### src/rtl/text_term_writer.sv
// ----------------------------------------------------------------------------
// text_term_writer
//
// Terminal front end for the text-mode display. Consumes a byte stream,
// interprets printable characters and a small set of control codes, tracks
// the cursor and turns each byte into zero or more display commands
// (single-cell write, full clear, scroll copy + blank last row). Exactly one
// command is in flight at a time; the next one is only started after the
// display has pulsed wr_complete for the previous one.
//
// Ports
//   clk100       in   system clock, rising edge
//   rst          in   synchronous reset, active-high
//   rx_valid     in   rx_data carries a byte
//   rx_data      in   incoming byte
//   rx_ready     out  byte taken on a cycle with rx_valid && rx_ready
//   wr_start     out  one-cycle command strobe
//   wr_begin     out  first cell address (row*COLS+col)
//   wr_end       out  exclusive end address
//   wr_data      out  fill value (used when wr_offset == 0)
//   wr_offset    out  0: fill, nonzero: cell[a] <= cell[a+wr_offset]
//   wr_complete  in   display finished the current command
//   cursor_col   out  current column
//   cursor_row   out  current row
//   busy         out  command sequence in progress (!rx_ready)
// ----------------------------------------------------------------------------
module text_term_writer #(
  parameter int unsigned COLS           = 80,
  parameter int unsigned ROWS           = 25,
  parameter bit          CLEAR_ON_RESET = 1'b1
) (
  input  logic        clk100,
  input  logic        rst,
  input  logic        rx_valid,
  input  logic [7:0]  rx_data,
  output logic        rx_ready,
  output logic        wr_start,
  output logic [10:0] wr_begin,
  output logic [10:0] wr_end,
  output logic [7:0]  wr_data,
  output logic [7:0]  wr_offset,
  input  logic        wr_complete,
  output logic [6:0]  cursor_col,
  output logic [4:0]  cursor_row,
  output logic        busy
);

  typedef struct packed {
    logic [10:0] b;
    logic [10:0] e;
    logic [7:0]  d;
    logic [7:0]  o;
  } cmd_t;

  // S_INIT only exists to load the post-reset clear so that wr_* are valid
  // in the same cycle that wr_start is high.
  typedef enum logic [1:0] {
    S_IDLE  = 2'd0,
    S_START = 2'd1,
    S_WAIT  = 2'd2,
    S_INIT  = 2'd3
  } state_t;

  // Commands still owed after the one currently in flight.
  typedef enum logic [1:0] {
    Q_NONE    = 2'd0,
    Q_SCROLL1 = 2'd1,
    Q_SCROLL2 = 2'd2
  } queue_t;

  localparam logic [10:0] COLS_A      = 11'(COLS);
  localparam logic [10:0] LAST_BASE   = 11'((ROWS - 1) * COLS);
  localparam logic [10:0] SCREEN_END  = 11'(ROWS * COLS);
  localparam logic [6:0]  COL_LAST    = 7'(COLS - 1);
  localparam logic [4:0]  ROW_LAST    = 5'(ROWS - 1);
  localparam logic [7:0]  SCROLL_OFS  = 8'(COLS);

  localparam cmd_t CLEAR_CMD   = '{b: 11'd0,     e: SCREEN_END, d: 8'h00, o: 8'h00};
  localparam cmd_t SCROLL1_CMD = '{b: 11'd0,     e: LAST_BASE,  d: 8'h00, o: SCROLL_OFS};
  localparam cmd_t SCROLL2_CMD = '{b: LAST_BASE, e: SCREEN_END, d: 8'h00, o: 8'h00};

  localparam state_t RESET_STATE = CLEAR_ON_RESET ? S_INIT : S_IDLE;
  localparam logic   RESET_READY = CLEAR_ON_RESET ? 1'b0 : 1'b1;

  state_t      state_q,    state_d;
  queue_t      queue_q,    queue_d;
  cmd_t        cmd_q,      cmd_d;
  logic        wr_start_q, wr_start_d;
  logic        rx_ready_q, rx_ready_d;
  logic [6:0]  col_q,      col_d;
  logic [4:0]  row_q,      row_d;
  logic [10:0] cell_addr;
  logic        printable;

  assign cell_addr = 11'(row_q) * COLS_A + 11'(col_q);
  assign printable = (rx_data >= 8'h20) && (rx_data <= 8'h7E);

  // Next-state, command loading and cursor update.
  always_comb begin
    state_d = state_q;
    queue_d = queue_q;
    cmd_d   = cmd_q;
    col_d   = col_q;
    row_d   = row_q;

    case (state_q)
      S_INIT: begin
        cmd_d   = CLEAR_CMD;
        queue_d = Q_NONE;
        state_d = S_START;
      end

      S_IDLE: begin
        if (rx_valid) begin
          if (printable) begin
            cmd_d   = '{b: cell_addr, e: cell_addr + 11'd1, d: rx_data + 8'd1, o: 8'h00};
            state_d = S_START;
            if (col_q == COL_LAST) begin
              // Wrap: the write goes out first, a scroll may follow it.
              col_d = 7'd0;
              if (row_q != ROW_LAST) begin
                row_d   = row_q + 5'd1;
                queue_d = Q_NONE;
              end else begin
                queue_d = Q_SCROLL1;
              end
            end else begin
              col_d   = col_q + 7'd1;
              queue_d = Q_NONE;
            end
          end else begin
            case (rx_data)
              8'h0A: begin
                if (row_q != ROW_LAST) begin
                  row_d = row_q + 5'd1;
                end else begin
                  cmd_d   = SCROLL1_CMD;
                  queue_d = Q_SCROLL2;
                  state_d = S_START;
                end
              end
              8'h0D: begin
                col_d = 7'd0;
              end
              8'h08: begin
                if (col_q != 7'd0) begin
                  col_d = col_q - 7'd1;
                end else begin
                  col_d = col_q;
                end
              end
              8'h0C: begin
                cmd_d   = CLEAR_CMD;
                queue_d = Q_NONE;
                col_d   = 7'd0;
                row_d   = 5'd0;
                state_d = S_START;
              end
              default: begin
                state_d = S_IDLE;
              end
            endcase
          end
        end else begin
          state_d = S_IDLE;
        end
      end

      S_START: begin
        state_d = S_WAIT;
      end

      S_WAIT: begin
        if (wr_complete) begin
          case (queue_q)
            Q_SCROLL1: begin
              cmd_d   = SCROLL1_CMD;
              queue_d = Q_SCROLL2;
              state_d = S_START;
            end
            Q_SCROLL2: begin
              cmd_d   = SCROLL2_CMD;
              queue_d = Q_NONE;
              state_d = S_START;
            end
            default: begin
              queue_d = Q_NONE;
              state_d = S_IDLE;
            end
          endcase
        end else begin
          state_d = S_WAIT;
        end
      end

      default: begin
        queue_d = Q_NONE;
        state_d = S_IDLE;
      end
    endcase

    // Strobe and ready are registered from the state being entered.
    wr_start_d = (state_d == S_START);
    rx_ready_d = (state_d == S_IDLE);
  end

  // State, command and cursor registers with synchronous reset.
  always_ff @(posedge clk100) begin
    if (rst) begin
      state_q    <= RESET_STATE;
      queue_q    <= Q_NONE;
      cmd_q      <= '{b: 11'd0, e: 11'd0, d: 8'h00, o: 8'h00};
      wr_start_q <= 1'b0;
      rx_ready_q <= RESET_READY;
      col_q      <= 7'd0;
      row_q      <= 5'd0;
    end else begin
      state_q    <= state_d;
      queue_q    <= queue_d;
      cmd_q      <= cmd_d;
      wr_start_q <= wr_start_d;
      rx_ready_q <= rx_ready_d;
      col_q      <= col_d;
      row_q      <= row_d;
    end
  end

  assign rx_ready   = rx_ready_q;
  assign busy       = ~rx_ready_q;
  assign wr_start   = wr_start_q;
  assign wr_begin   = cmd_q.b;
  assign wr_end     = cmd_q.e;
  assign wr_data    = cmd_q.d;
  assign wr_offset  = cmd_q.o;
  assign cursor_col = col_q;
  assign cursor_row = row_q;

endmodule

### config.mk
export PLATFORM = asap7
export DESIGN_NAME = text_term_writer
export DESIGN_NICKNAME = d
export VERILOG_FILES = /design/src/rtl/text_term_writer.sv
export SDC_FILE = /design/constraint.sdc
export NUM_CORES = 1
export LEC_CHECK = 0
export BUFFER_PORTS_ARGS = -buffer_cell BUFx4_ASAP7_75t_R
export CORE_MARGIN = 1.2
export CORE_UTILIZATION = 45
export CORNER = WC
export CTS_CLUSTER_DIAMETER = 25
export DETAILED_ROUTE_END_ITERATION = 16
export PLACE_DENSITY = 0.76
export SYNTH_ARGS = -nofsm -noshare
export SYNTH_HDL_FRONTEND = slang
export SYNTH_SLANG_ARGS = --single-unit
export TNS_END_PERCENT = 20
### constraint.sdc
# times in ps, capacitances in fF
create_clock -name clk100 -period 650 [get_ports clk100]
set_input_delay 32.5 -clock clk100 [delete_from_list [all_inputs] [get_ports clk100]]
set_output_delay 32.5 -clock clk100 [all_outputs]
set_load 3 [all_outputs]
==> results of run 1 <==
==> power groups by stage <==
stage	logic, mW	registers, mW	clock network (mW)
floorplan	0.0306	0.0797	0
global placement	0.0371	0.0797	0
detailed placement	0.0373	0.0798	0
CTS	0.0378	0.0768	0.0353
global route	0.0395	0.0770	0.0372
finish	0.0377	0.0768	0.0350
==> cell families after synthesis <==
family / after synthesis
buffers and inverters: 123
AOI/OAI and AO/OA: 108
and+or+nand+nor: 95
DFF: 48
xor gates and xnor gates: 22
adders and majority gates: 3
other: 1
==> per-stage QoR <==
stage	hold slack [ps]	power, mW	util	cells
after floorplan	60.0	0.110	-	406
after global placement	74.1	0.117	0.510	489
after detailed placement	74.5	0.117	0.510	489
after CTS	8.18	0.150	0.520	501
after global routing	6.56	0.154	0.520	501
final	8.78	0.149	0.520	501
==> area by class of cell <==
| cell class | count | area (um2) | area share |
|---|---|---|---|
| Sequential cell | 48 | 14.0 | 0.264 |
| Tie cell | 7 | 0.306 | 0.00577 |
| Multi-Input combinational cell | 228 | 26.2 | 0.493 |
| Clock inverter | 1 | 0.0729 | 0.00137 |
| Inverter | 66 | 2.95 | 0.0555 |
| Clock buffer | 7 | 0.642 | 0.0121 |
| Tap cell | 74 | 2.16 | 0.0407 |
| Timing Repair Buffer | 70 | 6.77 | 0.128 |
==> repair_timing <==
item	4_1_cts	5_1_grt
hold endpoints to repair	9	0
hold buffers	4	0
setup buffers	0	0
==> cell usage in the layout (no fill, tap or decap), drive strengths merged, types with 2 or more instances in the layout <==
| master | netlist | final |
|---|---|---|
| OAI22 | 5 | 5 |
| NAND2 | 22 | 22 |
| OAI21 | 7 | 7 |
| AND2 | 13 | 13 |
| OA21 | 15 | 15 |
| FA | 3 | 3 |
| OR3 | 15 | 15 |
| OR2 | 4 | 4 |
| BUF | 57 | 77 |
| OA211 | 9 | 9 |
| NOR2 | 8 | 8 |
| AOI21 | 8 | 8 |
| AOI221 | 2 | 2 |
| AND4 | 10 | 10 |
| AND3 | 12 | 12 |
| AO22 | 4 | 4 |
| AO221 | 5 | 5 |
| OA31 | 2 | 2 |
| AO32 | 24 | 24 |
| TIELO | 1 | 7 |
| AOI22 | 2 | 2 |
| OR4 | 6 | 6 |
| AO31 | 2 | 2 |
| AO21 | 20 | 20 |
| INV | 66 | 67 |
| XOR2 | 7 | 7 |
| DFFHQN | 48 | 48 |
| XNOR2 | 15 | 15 |
| NAND3 | 2 | 2 |
==> layer usage <==
metal  vias up  track usage  routed length (um)
M1        1379            -                   -
M2        1896        0.160                 360
M3         196        0.136                 450
M4          49       0.0181                  75
M5           0       0.0302                  47
M6           0            0                   0
M7           -            0                   0
==> state kept, by name, summed over array words and instances, names as in the netlist <==
name,cells
cursor_col,7
cursor_row,5
queue_q,2
rx_ready,1
state_q,2
wr_begin,11
wr_data,7
wr_end,11
wr_offset,1
wr_start,1
==> path summary, 6_finish.rpt <==
path                       from       endpoint  slack, ps
setup reg to reg  cursor_row[1]     wr_end[10]         36
hold / removal              rst  cursor_col[5]          9
hold reg to reg       wr_end[9]      wr_end[9]         75
setup / recovery  cursor_row[1]     wr_end[10]         36
==> worst reg2reg max path: cells and delay by family (launching register included) <==
family          cells  stage delay [ps]
flops               1              139
fa+ha+maj           2              162
compound gates      1               34
buf+inv             2               54
simple gates        4              201
==> metrics, run 1 <==
Comb power frac=0.252; Post-Syn Area=47.7 um2; simple-gate share of the synthesized area=0.189; Flop pwr share=0.514; Yosys cell types=40; Via density=7.03; DR iter-0 viols=60; Leakage=755 nW; final critical-path setup slack=36.4 ps; Worst slew margin=0.0912; Setup crit end kind=flip-flop; critical path peak fanout=8; largest net degree at the start of global routing=29; CTS H-tree lvls=2; vias post-DR=3520; post-layout min period=614 ps; critical path depth=9; global route overflow=0; global-route wire length before repair=1520 um; number of antenna diodes=0; PwrDens=2820 nW/um2; cell taking the most area after synthesis=DFFHQNx1; clock-pin slew on the worst setup and hold paths=66 ps; most frequent cell after synthesis=INVx1; WL/cell=1.86 um; register bit total from synthesis=48; CP Class=flip-flop to flip-flop; Total Neg Setup Slack=0 ps; core area=102 um2; compound-cell area share of the yosys netlist=0.273; vias in the first global route=3246; Peak VDD IR=1470 uV; final wirelength=934 um; fin crit share=0.944; Hold Path Depth=4; Worst-Margin Slew=291 ps; Psw=0.0452 mW; Clk pwr share=0.234; layout cell share with drive strength beyond 1=0.354; CTS Buf Count=5; min-delay worst type=input port to flip-flop; Clock Tree Buf Depth=2; Die Width=12.7 um; drt drc=0; clock skew=11.1 ps; xor/xnor share of the synthesized area=0.0740; detailed placer's ending HPWL=723 um; port bufs=57; Sw Share=0.303; placed instance area=52.0 um2; CP Launch Type=flip-flop; Skew-Pair Late Insertion Delay=88 ps; DIE HEIGHT=12.7 um; Main synth FF type=DFFHQNx1; FF-to-FF path depth=9; sequential area share after synthesis=0.293; outcome=finished clean; Final Slew Violations=0; Die ar.=161 um2; Required @ worst endpoint=712 ps; top cells by count, synth=64 x INVx1, 48 x DFFHQNx1, 46 x BUFx2; CTS tree=done; post_cts resized=0; Post-Syn Instances=400; Fmax=1.63 GHz; global-route usage over all layers=0.0706; Synth top area share=0.293; RSZ-0062 raised after global routing=no; Post-synth ARST share=0; Boundary Pins=65; number of max-cap violations=0; Internal Power=0.103 mW; Mean Syn Cell Area=0.119 um2; Fin. Hold Viols=0; largest family of logic cells by synthesized area=compound AO/OA/AOI/OAI gates; post-route ant nets=0; Worst Path Buf+Inv=2; Worst path max stage delay=139 ps; Adder-Cell Fraction of Synth Area=0.0128; Initial Util=0.468; Setup Viol. Count Final=0; root buf cell=BUFx2; Arr. time, crit path=676 ps; Placer Congestion=0.549; TritonCTS sink count=48; final net count=441; Synth warnings=1; cell family with most CP delay=simple AND/OR/NAND/NOR gates; area grow syn2layout=11.2%; dpl ws=50.3 ps; Synth area leaders=DFFHQNx1 29%, BUFx2 7.0%, AO32x1 5.9%; # rows=37; FILL cells=548; Finished Cell Area=53.0 um2; CP max-delay cell=DFFHQNx1; worst-path cell chain=FAx1, INVx1, FAx1, INVx1, OR4x1, NOR2x1, AND4x1, OR3x1, AO32x1; 1st-pass router iterations=3
Power figures use the tool's default switching activity.
==> inputs of run 2 (changes only) <==
--- a/config.mk
+++ b/config.mk
@@ -7,5 +7,4 @@
 export LEC_CHECK = 0
 export BUFFER_PORTS_ARGS = -buffer_cell BUFx4_ASAP7_75t_R
-export CORE_MARGIN = 1.2
 export CORE_UTILIZATION = 45
 export CORNER = WC
==> constraint.sdc (replaced) <==
# times in ps, capacitances in fF
create_clock -name clk100 -period 650 [get_ports clk100]
set_input_delay 65 -clock clk100 [delete_from_list [all_inputs] [get_ports clk100]]
set_output_delay 65 -clock clk100 [all_outputs]
set_load 3 [all_outputs]
==> metrics, run 2 (synthesized netlist as in run 1, its figures left out) <==
outcome=finished clean; CP Capture Point=wr_end[10]; core area=102 um2; area grow syn2layout=11.6%; CP Launch Type=flip-flop; Initial Util=0.465; DR iter-0 viols=107; Fin. Hold Viols=0; FF-to-FF path depth=10; drt drc=0; CTS H-tree lvls=2; TritonCTS sink count=48; # rows=37; Required @ worst endpoint=718 ps; Final Slew Violations=0; Clock Tree Buf Depth=2; fin crit share=0.934; 1st-pass router iterations=4; critical path peak fanout=5; Setup Viol. Count Final=0; post-route ant nets=0; post-layout min period=607 ps; Setup crit end kind=flip-flop; global-route usage over all layers=0.0743; vias in the first global route=3269; clock-pin slew on the worst setup and hold paths=70 ps; WL/cell=1.86 um; detailed placer's ending HPWL=723 um; Peak VDD IR=1600 uV; final net count=440; port bufs=57; largest net degree at the start of global routing=24; FF-to-FF Start=cursor_row[0]; min-delay worst type=input port to flip-flop; Total Neg Setup Slack=0 ps; Die Width=12.3 um; FF-to-FF End=wr_end[10]; number of antenna diodes=0; number of max-cap violations=0; global route overflow=0; post_cts resized=0; Arr. time, crit path=676 ps; Placer Congestion=0.543; hold slack=25.1 ps; reg-to-reg slack, setup=43 ps; Die ar.=151 um2; CTS Buf Count=5; CTS tree=done; CP Class=flip-flop to flip-flop; layout cell share with drive strength beyond 1=0.352; Leakage=761 nW; Worst slew margin=0.518; global-route wire length before repair=1490 um; most common cell after layout, fill and taps aside=INVx1; DIE HEIGHT=12.3 um; Fmax=1.65 GHz; root buf cell=BUFx2; final wirelength=929 um; PwrDens=2970 nW/um2; Worst-Margin Slew=154 ps; Crit. Startpoint=cursor_row[0]; vias post-DR=3460; clock skew=11.6 ps; Boundary Pins=65; RSZ-0062 raised after global routing=no; commonest non-fill, non-tap cells in the layout=64 x INVx1, 57 x BUFx4, 48 x DFFHQNx1; Via density=6.92; Skew-Pair Late Insertion Delay=89 ps
run 2: changes by cell type in the layout (fill, tap and decap cells not counted):
cell / previous run / this run
INVx6: 0 / 1
BUFx10: 1 / 0
BUFx2: 19 / 17
BUFx24: 0 / 1
run 2: repair_timing:
item | CTS | global route
hold buffers | 1 | 0
endpoints found under the hold margin | 1 | 0
setup buffers | 0 | 0
run 2: layout make-up:
class | instances | area [um2]
Clock buffer | 6 | 0.802
Clock inverter | 2 | 0.190
Fill cell | 544 | 49.3
Inverter | 66 | 2.95
Multi-Input combinational cell | 228 | 26.2
Sequential cell | 48 | 14.0
Tap cell | 74 | 2.16
Tie cell | 7 | 0.306
Timing Repair Buffer | 69 | 6.69
run 2: worst min path at each step:
stage               cells after the start  slack (ps)        start           to
floorplan                               1          75  wr_begin[4]  wr_begin[4]
global placement                        1          78  wr_begin[4]  wr_begin[4]
detailed placement                      1          79    wr_end[2]    wr_end[2]
CTS                                     3          21  wr_complete   state_q[1]
global route                            3          19  wr_complete   state_q[1]
finish                                  3          25  wr_complete   state_q[1]
run 2: through the flow:
step / area, um2 / utilization / std cells / worst slack (ps) / total power, mW
after detailed placement: 52.2 / 0.509 / 491 / 49.8 / 0.118
final: 53.2 / 0.519 / 500 / 42.7 / 0.158
after floorplan: 48.0 / - / 406 / 25.5 / 0.110
after global placement: 52.2 / 0.509 / 491 / 67.7 / 0.117
after global routing: 53.2 / 0.519 / 500 / 12.8 / 0.163
after CTS: 53.2 / 0.519 / 500 / 37.0 / 0.159
run 2: worst max-delay path, cell delays in order, from the launching register on:
cell and delay [ps]:
DFFHQNx1 110, OR2x2 45, FAx1 24, INVx1 27
FAx1 117, INVx1 27, OR4x1 73, NOR2x1 35
AND4x1 63, OR3x1 32, AO32x1 34
run 2: layer usage:
layer,vias up,wire length [um],global-route usage
M6,0,0,0
M2,1824,361,0.175
M7,-,0,0
M4,36,99,0.0213
M5,0,35,0.0236
M1,1377,-,-
M3,223,433,0.143
run 2: where the power goes:
part,switching (mW),internal (mW),total (mW)
Combinational,0.0214,0.0160,0.0379
Sequential,0.00208,0.0746,0.0769
Clock,0.0236,0.0199,0.0435
Total,0.0470,0.111,0.158
==> inputs of run 3 (changes only) <==
PLACE_DENSITY = 0.71   (was 0.76)
clock period = 500 ps   (was 650 ps; I/O delays follow)
==> metrics, run 3 (synthesized netlist as in run 1, its figures left out) <==
outcome=complete, but fails checks; violations in the final reports=negative setup slack; FF-to-FF Start=cursor_row[1]; DR iter-0 viols=141; core area=102 um2; reg-to-reg slack, setup=-32 ps; WL/cell=1.76 um; M4 routed WL=86 um; Setup crit end kind=flip-flop; CP Launch Type=flip-flop; Setup Viol. Count Final=29; CTS Buf Count=5; clock-pin slew on the worst setup and hold paths=68 ps; Fin. Hold Viols=0; Required @ worst endpoint=564 ps; Boundary Pins=65; TritonCTS sink count=48; Worst-Margin Slew=119 ps; largest net degree at the start of global routing=19; critical path peak fanout=3; Die Width=12.3 um; global-route usage over all layers=0.0767; Skew-Pair Late Insertion Delay=90 ps; M2 WL=377 um; commonest non-fill, non-tap cells in the layout=63 x INVx1, 57 x BUFx4, 48 x DFFHQNx1; placed instance count=521; Initial Util=0.465; fin util=0.548; area grow syn2layout=17.7%; FF-to-FF path depth=10; post-route ant nets=0; root buf cell=BUFx2; number of antenna diodes=0; vias post-DR=3626; final net count=474; detailed placer's ending HPWL=743 um; global-route wire length before repair=1520 um; Arr. time, crit path=596 ps; min-delay worst type=input port to flip-flop; RSZ-0062 raised after global routing=yes; 1st-pass router iterations=4; Placer Congestion=0.538; Clock Tree Buf Depth=2; FF-to-FF End=wr_end[10]; Final Slew Violations=0; Crit. Startpoint=cursor_row[1]; fin crit share=1.06; post-layout min period=532 ps; drt drc=0; Die ar.=151 um2; DIE HEIGHT=12.3 um; Layout Cells excl Fill=534; M3 wire len=436 um; PwrDens=3580 nW/um2; # rows=37; Peak VDD IR=1870 uV; layout cell share with drive strength beyond 1=0.404; number of max-cap violations=0; port bufs=57; final wirelength=939 um; Tot Pwr=0.201 mW; CTS H-tree lvls=2; Leakage=833 nW; Via density=6.79; clock skew=12.2 ps; final critical-path setup slack=-32.0 ps; CTS tree=done; Fmax=1.88 GHz; global route overflow=0; vias in the first global route=3261; CP Class=flip-flop to flip-flop; CP Capture Point=wr_end[10]; Worst slew margin=0.629; most common cell after layout, fill and taps aside=INVx1
-- run 3: cell types whose count changed in the layout (fill, tap and decap cells not counted), moves of 2 or more --
cell / change
BUFx2: +23
BUFx6f: +5
BUFx3: +6
INVx3: -2
-- run 3: layout make-up --
type                    count  area, um2
well taps                  74       2.16
fillers                   557       46.3
repair buffers            103       9.62
flip-flops and latches     48       14.0
inverters                  66       2.97
multi-input cells         228       26.3
tie cells                   7      0.306
clock inverters             1      0.117
clock buffers               7      0.685
-- run 3: metal layers --
metal | part of all wire | vias up | global-route usage
M7 | 0 | - | 0
M6 | 0 | 0 | 0
M5 | 0.040 | 0 | 0.0256
M4 | 0.092 | 44 | 0.0215
M3 | 0.46 | 215 | 0.145
M2 | 0.40 | 1923 | 0.182
M1 | - | 1444 | -
-- run 3: timing repair --
action | CTS | global route
resized for setup | 5 | 2
setup endpoints to repair | 30 | 31
setup buffers | 3 | 0
pin swaps | 9 | 0
hold endpoints to repair | 4 | 1
cloned | 0 | 0
hold buffers | 1 | 1
-- run 3: worst min-delay path by stage --
| stage | cells past startpoint | endpoint | slack (ps) | startpoint |
|---|---|---|---|---|
| after detailed placement | 1 | wr_begin[4] | 78 | wr_begin[4] |
| after global routing | 3 | state_q[1] | 0.6 | wr_complete |
| final | 3 | state_q[1] | 9 | wr_complete |
| after CTS | 3 | cursor_col[2] | 3 | rst |
| after global placement | 1 | wr_end[9] | 77 | wr_end[9] |
| after floorplan | 1 | wr_begin[4] | 75 | wr_begin[4] |
-- run 3: critical path: stages (launching register included) --
cell and delay (ps):
DFFHQNx1 98, BUFx3 40, BUFx2 33, OR2x2 42
FAx1 37, XOR2x2 50, XNOR2x2 52, AO21x1 33
AND4x1 60, OR3x1 31, AO32x1 34
-- run 3: power breakdown --
group	internal (mW)	switching, mW
logic	0.0238	0.0289
clock network	0.0188	0.0294
registers	0.0970	0.00202
-- run 3: metrics by stage --
step	area (um2)	worst slack, ps	hold WS (ps)	setup TNS (ps)
after floorplan	48.1	-120	74.5	-660
after global placement	54.8	-16.4	76.7	-188
after detailed placement	54.8	-28.1	77.9	-294
after CTS	56.0	-29.0	3.37	-187
after global routing	56.1	-45.9	0.588	-670
final	56.1	-32.0	9.44	-223
